$ cat src/rtl/gng_ctrl_pkg.sv
// Shared types and constants for the GNG SNR sweep controller.
// Sigma words are S(8,7); the default table covers SNR 7..12 dB.
package gng_ctrl_pkg;

  typedef enum logic [2:0] {
    ST_IDLE    = 3'd0,
    ST_LOAD    = 3'd1,
    ST_SETTLE  = 3'd2,
    ST_COLLECT = 3'd3,
    ST_NEXT    = 3'd4,
    ST_DONE    = 3'd5
  } state_t;

  localparam logic [7:0] SNR_7DB  = 8'h1c;
  localparam logic [7:0] SNR_8DB  = 8'h19;
  localparam logic [7:0] SNR_9DB  = 8'h16;
  localparam logic [7:0] SNR_10DB = 8'h14;
  localparam logic [7:0] SNR_11DB = 8'h12;
  localparam logic [7:0] SNR_12DB = 8'h10;

  localparam int unsigned N_DEFAULT_POINTS = 6;

  // Entry 0 sits in the least significant byte.
  localparam logic [N_DEFAULT_POINTS*8-1:0] DEFAULT_SIGMA_TABLE =
    {SNR_12DB, SNR_11DB, SNR_10DB, SNR_9DB, SNR_8DB, SNR_7DB};

  function automatic logic [7:0] default_sigma(input int unsigned idx);
    if (idx < N_DEFAULT_POINTS) begin
      return DEFAULT_SIGMA_TABLE[idx*8 +: 8];
    end
    return 8'h00;
  endfunction

endpackage

$ cat src/rtl/gng_sigma_table.sv
// SNR point table: N_POINTS sigma words, synchronous write, asynchronous read,
// reset to the package default sweep.
module gng_sigma_table
  import gng_ctrl_pkg::*;
#(
  parameter int unsigned NBT_SIGMA = 8,
  parameter int unsigned N_POINTS  = 6,
  parameter int unsigned NB_IDX    = 3
) (
  input  logic                 i_clock,
  input  logic                 i_reset,
  input  logic                 i_wr_en,
  input  logic [NB_IDX-1:0]    i_wr_addr,
  input  logic [NBT_SIGMA-1:0] i_wr_data,
  input  logic [NB_IDX-1:0]    i_rd_addr,
  output logic [NBT_SIGMA-1:0] o_rd_data_c
);

  logic [N_POINTS*NBT_SIGMA-1:0] r_mem;
  logic                          w_wr_ok;

  assign w_wr_ok = i_wr_en && (32'(i_wr_addr) < N_POINTS);

  always_ff @(posedge i_clock) begin
    if (i_reset) begin
      for (int unsigned i = 0; i < N_POINTS; i++) begin
        r_mem[i*NBT_SIGMA +: NBT_SIGMA] <= NBT_SIGMA'(default_sigma(i));
      end
    end else if (w_wr_ok) begin
      r_mem[32'(i_wr_addr)*NBT_SIGMA +: NBT_SIGMA] <= i_wr_data;
    end
  end

  assign o_rd_data_c = r_mem[32'(i_rd_addr)*NBT_SIGMA +: NBT_SIGMA];

endmodule

$ cat src/rtl/gng_snr_sweep_ctrl.sv
// Sweep sequencer for top_gng: loads each SNR point's sigma, waits for the
// pipeline to settle, then counts jointly-valid I/Q samples for the capture window.
module gng_snr_sweep_ctrl
  import gng_ctrl_pkg::*;
#(
  parameter int unsigned NBT_SIGMA  = 8,
  parameter int unsigned N_POINTS   = 6,
  parameter int unsigned NB_IDX     = 3,
  parameter int unsigned NB_CNT     = 24,
  parameter int unsigned N_SAMPLES  = 4000000,
  parameter int unsigned SETTLE_CYC = 16
) (
  input  logic                 i_clock,
  input  logic                 i_reset,
  input  logic                 i_start,
  input  logic                 i_abort,
  input  logic                 i_wr_en,
  input  logic [NB_IDX-1:0]    i_wr_addr,
  input  logic [NBT_SIGMA-1:0] i_wr_data,
  input  logic                 i_valid_I,
  input  logic                 i_valid_Q,
  output logic [NBT_SIGMA-1:0] o_sigma,
  output logic [NB_IDX-1:0]    o_point,
  output logic                 o_log_en,
  output logic                 o_point_done,
  output logic                 o_busy,
  output logic                 o_done
);

  localparam int unsigned       NB_SET      = (SETTLE_CYC > 1) ? $clog2(SETTLE_CYC) : 1;
  localparam logic [NB_SET-1:0] SETTLE_LAST = NB_SET'(SETTLE_CYC - 1);
  localparam logic [NB_CNT-1:0] SAMP_LAST   = NB_CNT'(N_SAMPLES - 1);
  localparam logic [NB_IDX-1:0] POINT_LAST  = NB_IDX'(N_POINTS - 1);

  // Parameter sanity, caught at elaboration.
  if (N_SAMPLES < 1) begin : g_chk_samples
    $error("gng_snr_sweep_ctrl: N_SAMPLES must be >= 1");
  end
  if (SETTLE_CYC < 1) begin : g_chk_settle
    $error("gng_snr_sweep_ctrl: SETTLE_CYC must be >= 1");
  end
  if (64'(N_SAMPLES) > ((64'd1 << NB_CNT) - 64'd1)) begin : g_chk_cnt
    $error("gng_snr_sweep_ctrl: NB_CNT too narrow for N_SAMPLES");
  end
  if ((64'd1 << NB_IDX) < 64'(N_POINTS)) begin : g_chk_idx
    $error("gng_snr_sweep_ctrl: NB_IDX too narrow for N_POINTS");
  end

  state_t               r_state;
  state_t               w_state_next;
  logic [NB_IDX-1:0]    r_point;
  logic [NB_IDX-1:0]    w_point_next;
  logic [NBT_SIGMA-1:0] r_sigma;
  logic [NBT_SIGMA-1:0] w_sigma_next;
  logic [NB_SET-1:0]    r_settle_cnt;
  logic [NB_SET-1:0]    w_settle_next;
  logic [NB_CNT-1:0]    r_samp_cnt;
  logic [NB_CNT-1:0]    w_samp_next;
  logic                 r_busy;
  logic                 r_done;
  logic                 r_point_done;
  logic [NBT_SIGMA-1:0] w_tbl_sigma;
  logic                 w_joint_valid;

  gng_sigma_table #(
    .NBT_SIGMA (NBT_SIGMA),
    .N_POINTS  (N_POINTS),
    .NB_IDX    (NB_IDX)
  ) u_table (
    .i_clock     (i_clock),
    .i_reset     (i_reset),
    .i_wr_en     (i_wr_en),
    .i_wr_addr   (i_wr_addr),
    .i_wr_data   (i_wr_data),
    .i_rd_addr   (r_point),
    .o_rd_data_c (w_tbl_sigma)
  );

  assign w_joint_valid = i_valid_I & i_valid_Q;

  // Next-state and datapath updates; abort overrides everything, including start.
  always_comb begin
    w_state_next  = r_state;
    w_point_next  = r_point;
    w_sigma_next  = r_sigma;
    w_settle_next = r_settle_cnt;
    w_samp_next   = r_samp_cnt;

    unique case (r_state)
      ST_IDLE, ST_DONE: begin
        if (i_start) begin
          w_state_next = ST_LOAD;
          w_point_next = '0;
        end
      end
      ST_LOAD: begin
        w_sigma_next  = w_tbl_sigma;
        w_settle_next = '0;
        w_state_next  = ST_SETTLE;
      end
      ST_SETTLE: begin
        if (r_settle_cnt == SETTLE_LAST) begin
          w_samp_next  = '0;
          w_state_next = ST_COLLECT;
        end else begin
          w_settle_next = r_settle_cnt + NB_SET'(1);
        end
      end
      ST_COLLECT: begin
        if (w_joint_valid) begin
          if (r_samp_cnt == SAMP_LAST) begin
            w_state_next = ST_NEXT;
          end else begin
            w_samp_next = r_samp_cnt + NB_CNT'(1);
          end
        end
      end
      ST_NEXT: begin
        if (r_point == POINT_LAST) begin
          w_state_next = ST_DONE;
        end else begin
          w_point_next = r_point + NB_IDX'(1);
          w_state_next = ST_LOAD;
        end
      end
      default: begin
        w_state_next = ST_IDLE;
      end
    endcase

    if (i_abort) begin
      w_state_next = ST_IDLE;
      w_point_next = r_point;
      w_sigma_next = r_sigma;
    end
  end

  // State and output registers; status flags are registered from the next state.
  always_ff @(posedge i_clock) begin
    if (i_reset) begin
      r_state      <= ST_IDLE;
      r_point      <= '0;
      r_sigma      <= '0;
      r_settle_cnt <= '0;
      r_samp_cnt   <= '0;
      r_busy       <= 1'b0;
      r_done       <= 1'b0;
      r_point_done <= 1'b0;
    end else begin
      r_state      <= w_state_next;
      r_point      <= w_point_next;
      r_sigma      <= w_sigma_next;
      r_settle_cnt <= w_settle_next;
      r_samp_cnt   <= w_samp_next;
      r_busy       <= (w_state_next != ST_IDLE) && (w_state_next != ST_DONE);
      r_done       <= (w_state_next == ST_DONE);
      r_point_done <= (w_state_next == ST_NEXT);
    end
  end

  assign o_sigma      = r_sigma;
  assign o_point      = r_point;
  assign o_busy       = r_busy;
  assign o_done       = r_done;
  assign o_point_done = r_point_done;
  assign o_log_en     = (r_state == ST_COLLECT) & w_joint_valid;

endmodule

$ cat config.mk
export PLATFORM = ihp-sg13g2
export DESIGN_NAME = gng_snr_sweep_ctrl
export DESIGN_NICKNAME = d
export VERILOG_FILES = /design/src/rtl/gng_ctrl_pkg.sv /design/src/rtl/gng_sigma_table.sv /design/src/rtl/gng_snr_sweep_ctrl.sv
export SDC_FILE = /design/constraint.sdc
export NUM_CORES = 1
export LEC_CHECK = 0
export ABC_AREA = 1
export BUFFER_PORTS_ARGS = -buffer_cell sg13g2_buf_2
export CAP_MARGIN = 20
export CORE_ASPECT_RATIO = 0.75
export CORE_UTILIZATION = 45
export DETAILED_ROUTE_END_ITERATION = 10
export PLACE_DENSITY = 0.67
export SKIP_CTS_REPAIR_TIMING = 1
export SYNTH_ARGS = -nofsm -noshare
export SYNTH_HDL_FRONTEND = slang
export SYNTH_SLANG_ARGS = --single-unit
$ cat constraint.sdc
create_clock -name i_clock -period 1.2 [get_ports i_clock]
set_input_delay 0.06 -clock i_clock [delete_from_list [all_inputs] [get_ports i_clock]]
set_output_delay 0.06 -clock i_clock [all_outputs]
set_load 0.03 [all_outputs]
==> results of run 1 <==
[layer usage]
metal	wire, um	vias up	GRT usage, %	part of all wire, %
Metal1	-	2398	-	-
Metal2	8930	1982	17.5	53
Metal3	7750	85	13.4	46
Metal4	328	0	0	1.9
Metal5	0	-	0	0
[cells by family after synthesis]
kind of cell / after synthesis
flip-flops: 93
other: 1
buffers and inverters: 110
AND/OR/NAND/NOR: 179
AO/OA/AOI/OAI: 172
XOR/XNOR: 2
[final timing paths]
path,endpoint,depth (start not counted)
setup / recovery,r_samp_cnt[22],12
hold / removal,u_table.r_mem[32],3
setup reg to reg,r_samp_cnt[22],12
hold reg to reg,u_table.r_mem[32],2
[final cells by class]
class | instances | area [um2] | area share (%)
Sequential cell | 93 | 4570 | 39.1
Multi-Input combinational cell | 353 | 3480 | 29.8
Timing Repair Buffer | 180 | 1620 | 13.8
Clock buffer | 29 | 836 | 7.16
Tie cell | 93 | 675 | 5.78
Inverter | 86 | 494 | 4.22
Clock inverter | 3 | 16.3 | 0.140
[through the flow]
| stage | TNS (ns) | std cells | power (mW) | instance area [um2] |
|---|---|---|---|---|
| floorplan | -0.0525 | 649 | 4.49 | 9120 |
| global placement | -2.09 | 774 | 4.61 | 10200 |
| detailed placement | -2.94 | 774 | 4.62 | 10200 |
| CTS | -3.41 | 806 | 7.73 | 11000 |
| global route | -8.38 | 837 | 7.94 | 11700 |
| finish | -4.19 | 837 | 7.71 | 11700 |
[cells in the mapped netlist (all sizes together)]
cell | instances | area share, %
a21o | 2 | 0.30
a21oi | 74 | 8.0
a221oi | 11 | 1.9
a22oi | 9 | 1.2
and2 | 3 | 0.32
and3 | 4 | 0.60
buf | 24 | 2.3
dfrbpq | 93 | 54
inv | 86 | 5.6
nand2 | 49 | 4.3
nand2b | 8 | 0.86
nand3 | 9 | 0.97
nand4 | 7 | 0.90
nor2 | 50 | 4.5
nor2b | 6 | 0.65
nor3 | 41 | 4.8
nor4 | 2 | 0.26
o21ai | 76 | 8.2
tiehi | 1 | 0.086
xnor2 | 2 | 0.34
[worst max-delay path, delay by kind of cell (launching register included)]
| kind | cells | cell delay [ns] |
|---|---|---|
| flip-flops | 1 | 0.19 |
| AND/OR/NAND/NOR | 6 | 0.59 |
| AO/OA/AOI/OAI | 2 | 0.15 |
| buffers and inverters | 4 | 0.39 |
[power groups by stage]
stage                     clock network [mW]  registers, mW  logic [mW]
after floorplan                            0           4.30       0.191
after global placement                     0           4.29       0.322
after detailed placement                   0           4.29       0.331
after CTS                               3.15           4.25       0.332
after global routing                    3.28           4.26       0.407
final                                   3.10           4.25       0.364
[flip-flops by register name, summed over array words and instances (netlist names)]
register,cells
r_state,3
u_table.r_mem,48
r_samp_cnt,24
o_point,3
r_settle_cnt,4
o_busy,1
o_sigma,8
o_point_done,1
o_done,1
==> results.md, run 1 <==
- Status: finished, violations left
- Failing checks: max-fanout violations, negative setup slack
- Crit path max fanout: 3
- Leakage: 459 nW
- Worst setup SP type: register
- First drt pass iteration count: 4
- Filler cell count: 882
- DRC errors left: 0
- Rows: 30
- Clk_skew: 0.00768 ns
- Reg2Reg Setup Slack: -0.23 ns
- Hold path start: i_wr_data[0]
- DRT antenna net count: 0
- Internal power: 6.47 mW
- Post-synthesis simple-gate area fraction: 18.1%
- Tot GR Track Use: 7.63%
- Tmin final: 1.43 ns
- CORE AREA: 17900 um2
- Dpl hpwl: 12.6 mm
- Share of synthesized area spent on multiplexers: 0%
- Global-route wire length before repair: 26.4 mm
- Die height: 154 um
- Pins over their fanout limit: 1
- CP endpoint kind: register
- Clock Tree Root: buf_8
- Skew-Pair Late Insertion Delay: 0.30 ns
- Worst Hold Class: in2reg
- Data required time of the worst path: 1.38 ns
- Crit-path slowest cell: dfrbpq_2
- CP peak stage delay: 0.19 ns
- Vias in the first global route: 4504
- Post-synthesis compound-gate area fraction: 19.5%
- Initial Util: 47.2%
- PwrDens: 660 nW/um2
- Seq/Total Area, Yosys: 54.0%
- Layout area overhead: 38.6%
- Fmax: 698 MHz
- Clock network fraction of design power: 40.1%
- GP Congestion: 0.466
- Main combinational cell family by area after synthesis: compound AO/OA/AOI/OAI gates
- Routed via count: 4465
- Final hold slack: 0.00239 ns
- CP Data Arrival Time: 1.61 ns
- VDD IR-drop max: 15.7 mV
- Slew headroom: 92.3%
- Via density: 5.33
- Final core utilization: 65.5%
- Synthesized flop and latch total: 93
- Final wirelength: 17.0 mm
- Clock Sinks: 93
- Setup ws final: -0.233 ns
- Fraction of layout cells with a size suffix above 1: 18.9%
- CTS tree: built
- Mapped Area: 8430 um2
- PortBufs: 32
- Clk buf depth: 2
- Max-cap violation count: 0
- Reg2reg start: r_samp_cnt[0]
- Total I/O pin count: 33
- Antenna violations before repair: 0
- Clock transition at path regs: 0.03 ns
- H-tree Lvls: 4
- Synth warnings: 1
- N_taps: 0
- Flop pwr share: 55.1%
- GR Overflow Total: 0
- Fin nets: 842
- CP Cell Sequence: nand2_2, nor2_2, nand3_1, buf_4, nor3_2, nand4_1, buf_2, inv_2, nand3_1, buf_2, o21ai_1, a21oi_1
- Drt wl/cell: 20.3 um
- Final count of negative-setup-slack endpoints: 30
- Worst Tran Pin Value: 0.192 ns
- Unique masters post-synth: 26
- RSZ-0062 raised after global routing: true
- Final Max Slew Viols: 0
- CTS Buf Count: 17
- Combinational group share of total power: 4.7%
- Most frequent cells in the layout: buf_1, tiehi, dfrbpq_1
- DIE AREA: 29600 um2
- Post-Synthesis Cells: 557
- Post-synthesis xor/xnor area fraction: 0.344%
- ANT cells: 0
- Net Switching: 1.24 mW
- Initial DRC Count: 224
- Syn Area/Cell: 15.1 um2
- Hold Violations, Final: 0
- Switching portion of total power: 16.1%
- Chip width: 193 um
- Critical path launch point: r_samp_cnt[0]
- Tcrit/Tclk final: 119%
- Post-Place Worst Slack: -0.175 ns
- Pin count of the biggest net entering global routing: 17
- Crit Path Category: reg2reg
- Leading cell type in the layout, fill and taps excluded: buf_1
No activity file was read; power rests on OpenSTA's default activity.
==> run 2, diff against run 1 <==
Settings changed: SETUP_SLACK_MARGIN set to 0.1.
==> run 2 against run 1 <==
The run still ends with max-fanout violations, negative setup slack unresolved. Utilization is 0.12 points higher. Sequential cell count stayed put. Final area is 0.19% higher. Die area stayed put. Fmax hardly changed. Combinational power is 6.6% higher. Non-clock buffer count is 2 higher. Via count is 1.8% higher. First-iteration DRC count is 15% higher. Global-route usage is 0.17 points higher. Hold slack better by 0.021 ns. Setup slack worse by 0.00069 ns. Critical path type unchanged. Critical endpoint is now r_samp_cnt[23]. Largest power group unchanged. Highest routed layer unchanged.
==> results.md, run 2 (synthesis gave the netlist of run 1 again) <==
- Status: finished, violations left (unchanged)
- Failing checks: max-fanout violations, negative setup slack (unchanged)
- H-tree Lvls: 4 (unchanged)
- Tcrit/Tclk final: 120% (was 119%)
- CTS Buf Count: 17 (unchanged)
- Routed via count: 4546 (was 4465)
- Clk_skew: 0.00611 ns (was 0.00768 ns)
- Fin nets: 844 (was 842)
- CP Cell Sequence: nand2_2, nor2_2, nand3_1, buf_1, nor3_2, nand4_1, buf_4, inv_4, nand3_1, nor3_2, nor2_2, nor2_2 (was nand2_2, nor2_2, nand3_1, buf_4, nor3_2, nand4_1, buf_2, inv_2, nand3_1, buf_2, o21ai_1, a21oi_1)
- CP peak stage delay: 0.19 ns (about the same)
- Drt wl/cell: 20.6 um (was 20.3 um)
- Final hold slack: 0.0231 ns (was 0.00239 ns)
- Skew-Pair Late Insertion Delay: 0.30 ns (about the same)
- N_taps: 0 (unchanged)
- DRT antenna net count: 0 (unchanged)
- Clk buf depth: 2 (unchanged)
- Final Max Slew Viols: 0 (unchanged)
- Chip width: 193 um (unchanged)
- Max-cap violation count: 0 (unchanged)
- Hold Violations, Final: 0 (unchanged)
- Clock transition at path regs: 0.03 ns (about the same)
- Worst Tran Pin Value: 0.213 ns (was 0.192 ns)
- GR Overflow Total: 0 (unchanged)
- Rows: 30 (unchanged)
- Global-route wire length before repair: 27.0 mm (was 26.4 mm)
- Flip-flop and latch area: 4570 um2 (about the same)
- Post-Place Worst Slack: -0.191 ns (was -0.175 ns)
- Die height: 154 um (unchanged)
- Pins over their fanout limit: 1 (unchanged)
- Worst setup SP type: register (unchanged)
- Total I/O pin count: 33 (unchanged)
- Worst Setup EP: r_samp_cnt[23] (was r_samp_cnt[22])
- Multi-input logic area: 3390 um2 (was 3480 um2)
- Max reg flops: 48 (unchanged)
- RR Endpoint: r_samp_cnt[23] (was r_samp_cnt[22])
- Reg2Reg Depth: 12 (unchanged)
- Routed wl Metal3: 7.96 mm (was 7.75 mm)
- GP Congestion: 0.436 (was 0.466)
- Worst Hold Class: in2reg (unchanged)
- Layout area overhead: 38.9% (was 38.6%)
- Most frequent cells in the layout: buf_1, tiehi, dfrbpq_1 (unchanged)
- First drt pass iteration count: 4 (unchanged)
- Data required time of the worst path: 1.38 ns (about the same)
- Pin count of the biggest net entering global routing: 17 (unchanged)
- Reg2reg start: r_samp_cnt[2] (was r_samp_cnt[0])
- PwrDens: 659 nW/um2 (was 660 nW/um2)
- Most used cell, CP: nor2_2
- Crit-path slowest cell: dfrbpq_2 (unchanged)
- CP Data Arrival Time: 1.61 ns (about the same)
- Vias in the first global route: 4517 (was 4504)
- RSZ-0062 raised after global routing: true (unchanged)
- Clock Tree Root: buf_8 (unchanged)
- Power Total: 7.72 mW (was 7.71 mW)
- Crit path max fanout: 3 (unchanged)
- Leakage: 458 nW (was 459 nW)
- Setup TNS: -3.47 ns (was -4.19 ns)
- Filler cell count: 890 (was 882)
- Largest Register: u_table.r_mem (unchanged)
- Setup ws final: -0.234 ns (was -0.233 ns)
- Reg2Reg Setup Slack: -0.23 ns (about the same)
- Antenna violations before repair: 0 (unchanged)
- Final count of negative-setup-slack endpoints: 27 (was 30)
- Initial Util: 47.2% (unchanged)
- Leading cell type in the layout, fill and taps excluded: buf_1 (unchanged)
- Dpl hpwl: 12.6 mm (about the same)
- DIE AREA: 29600 um2 (unchanged)
- CORE AREA: 17900 um2 (unchanged)
- Tot GR Track Use: 7.80% (was 7.63%)
- Via density: 5.42 (was 5.33)
- DRC errors left: 0 (unchanged)
- Final core utilization: 65.6% (was 65.5%)
- Crit Path Category: reg2reg (unchanged)
- CTS tree: built (unchanged)
- ANT cells: 0 (unchanged)
- Clock Sinks: 93 (unchanged)
- Final wirelength: 17.2 mm (was 17.0 mm)
- Slew headroom: 91.5% (was 92.3%)
- Fmax: 697 MHz (was 698 MHz)
- Critical path launch point: r_samp_cnt[2] (was r_samp_cnt[0])
- Fraction of layout cells with a size suffix above 1: 18.4% (was 18.9%)
- Tmin final: 1.43 ns (about the same)
- VDD IR-drop max: 14.0 mV (was 15.7 mV)
- Metal4 wire length: 545 um (was 328 um)
- Metal2 WL: 8.73 mm (was 8.93 mm)
- PortBufs: 32 (unchanged)
- CP endpoint kind: register (unchanged)
- Initial DRC Count: 257 (was 224)
[run 2: how the worst min path moves through the flow]
stage	from	endpoint	slack, ns	cells after the start
3_5_place_dp	i_abort	r_state[0]	0.27	4
5_1_grt	i_wr_data[3]	u_table.r_mem[43]	0.02	3
6_report	i_wr_data[1]	u_table.r_mem[25]	0.02	3
4_1_cts	i_abort	r_state[0]	-0.06	4
3_3_place_gp	i_abort	r_state[0]	0.28	4
2_1_floorplan	i_abort	r_state[0]	0.18	3
[run 2: power by group]
group          internal (mW)  total (mW)  switching [mW]
Combinational          0.143       0.388           0.244
Clock                   2.10        3.07           0.970
Sequential              4.23        4.26          0.0263
Total                   6.48        7.72            1.24
[run 2: routing by layer]
metal	global-route usage, %	share of wire [%]	vias up
Metal5	0	0	-
Metal4	0.0297	3.2	0
Metal3	13.5	46	111
Metal2	18.0	51	2032
Metal1	-	-	2403
[run 2: final cells by class]
cell class | instances | share of cell area, %
Clock buffer | 28 | 7.08
Timing Repair Buffer | 182 | 14.4
Clock inverter | 3 | 0.139
Tie cell | 93 | 5.76
Sequential cell | 93 | 39.1
Multi-Input combinational cell | 353 | 29.0
Inverter | 86 | 4.57
[run 2: critical path: cells and delay by family, from the launching register on]
| kind | cells | cell delay (ns) |
|---|---|---|
| buffers and inverters | 3 | 0.26 |
| AND/OR/NAND/NOR | 9 | 0.87 |
| flip-flops | 1 | 0.19 |
[run 2: through the flow]
stage          instances  area [um2]
5_1_grt              838       11700
2_1_floorplan        649        9230
4_1_cts              797       10900
3_3_place_gp         766       10100
6_report             838       11700
3_5_place_dp         766       10100
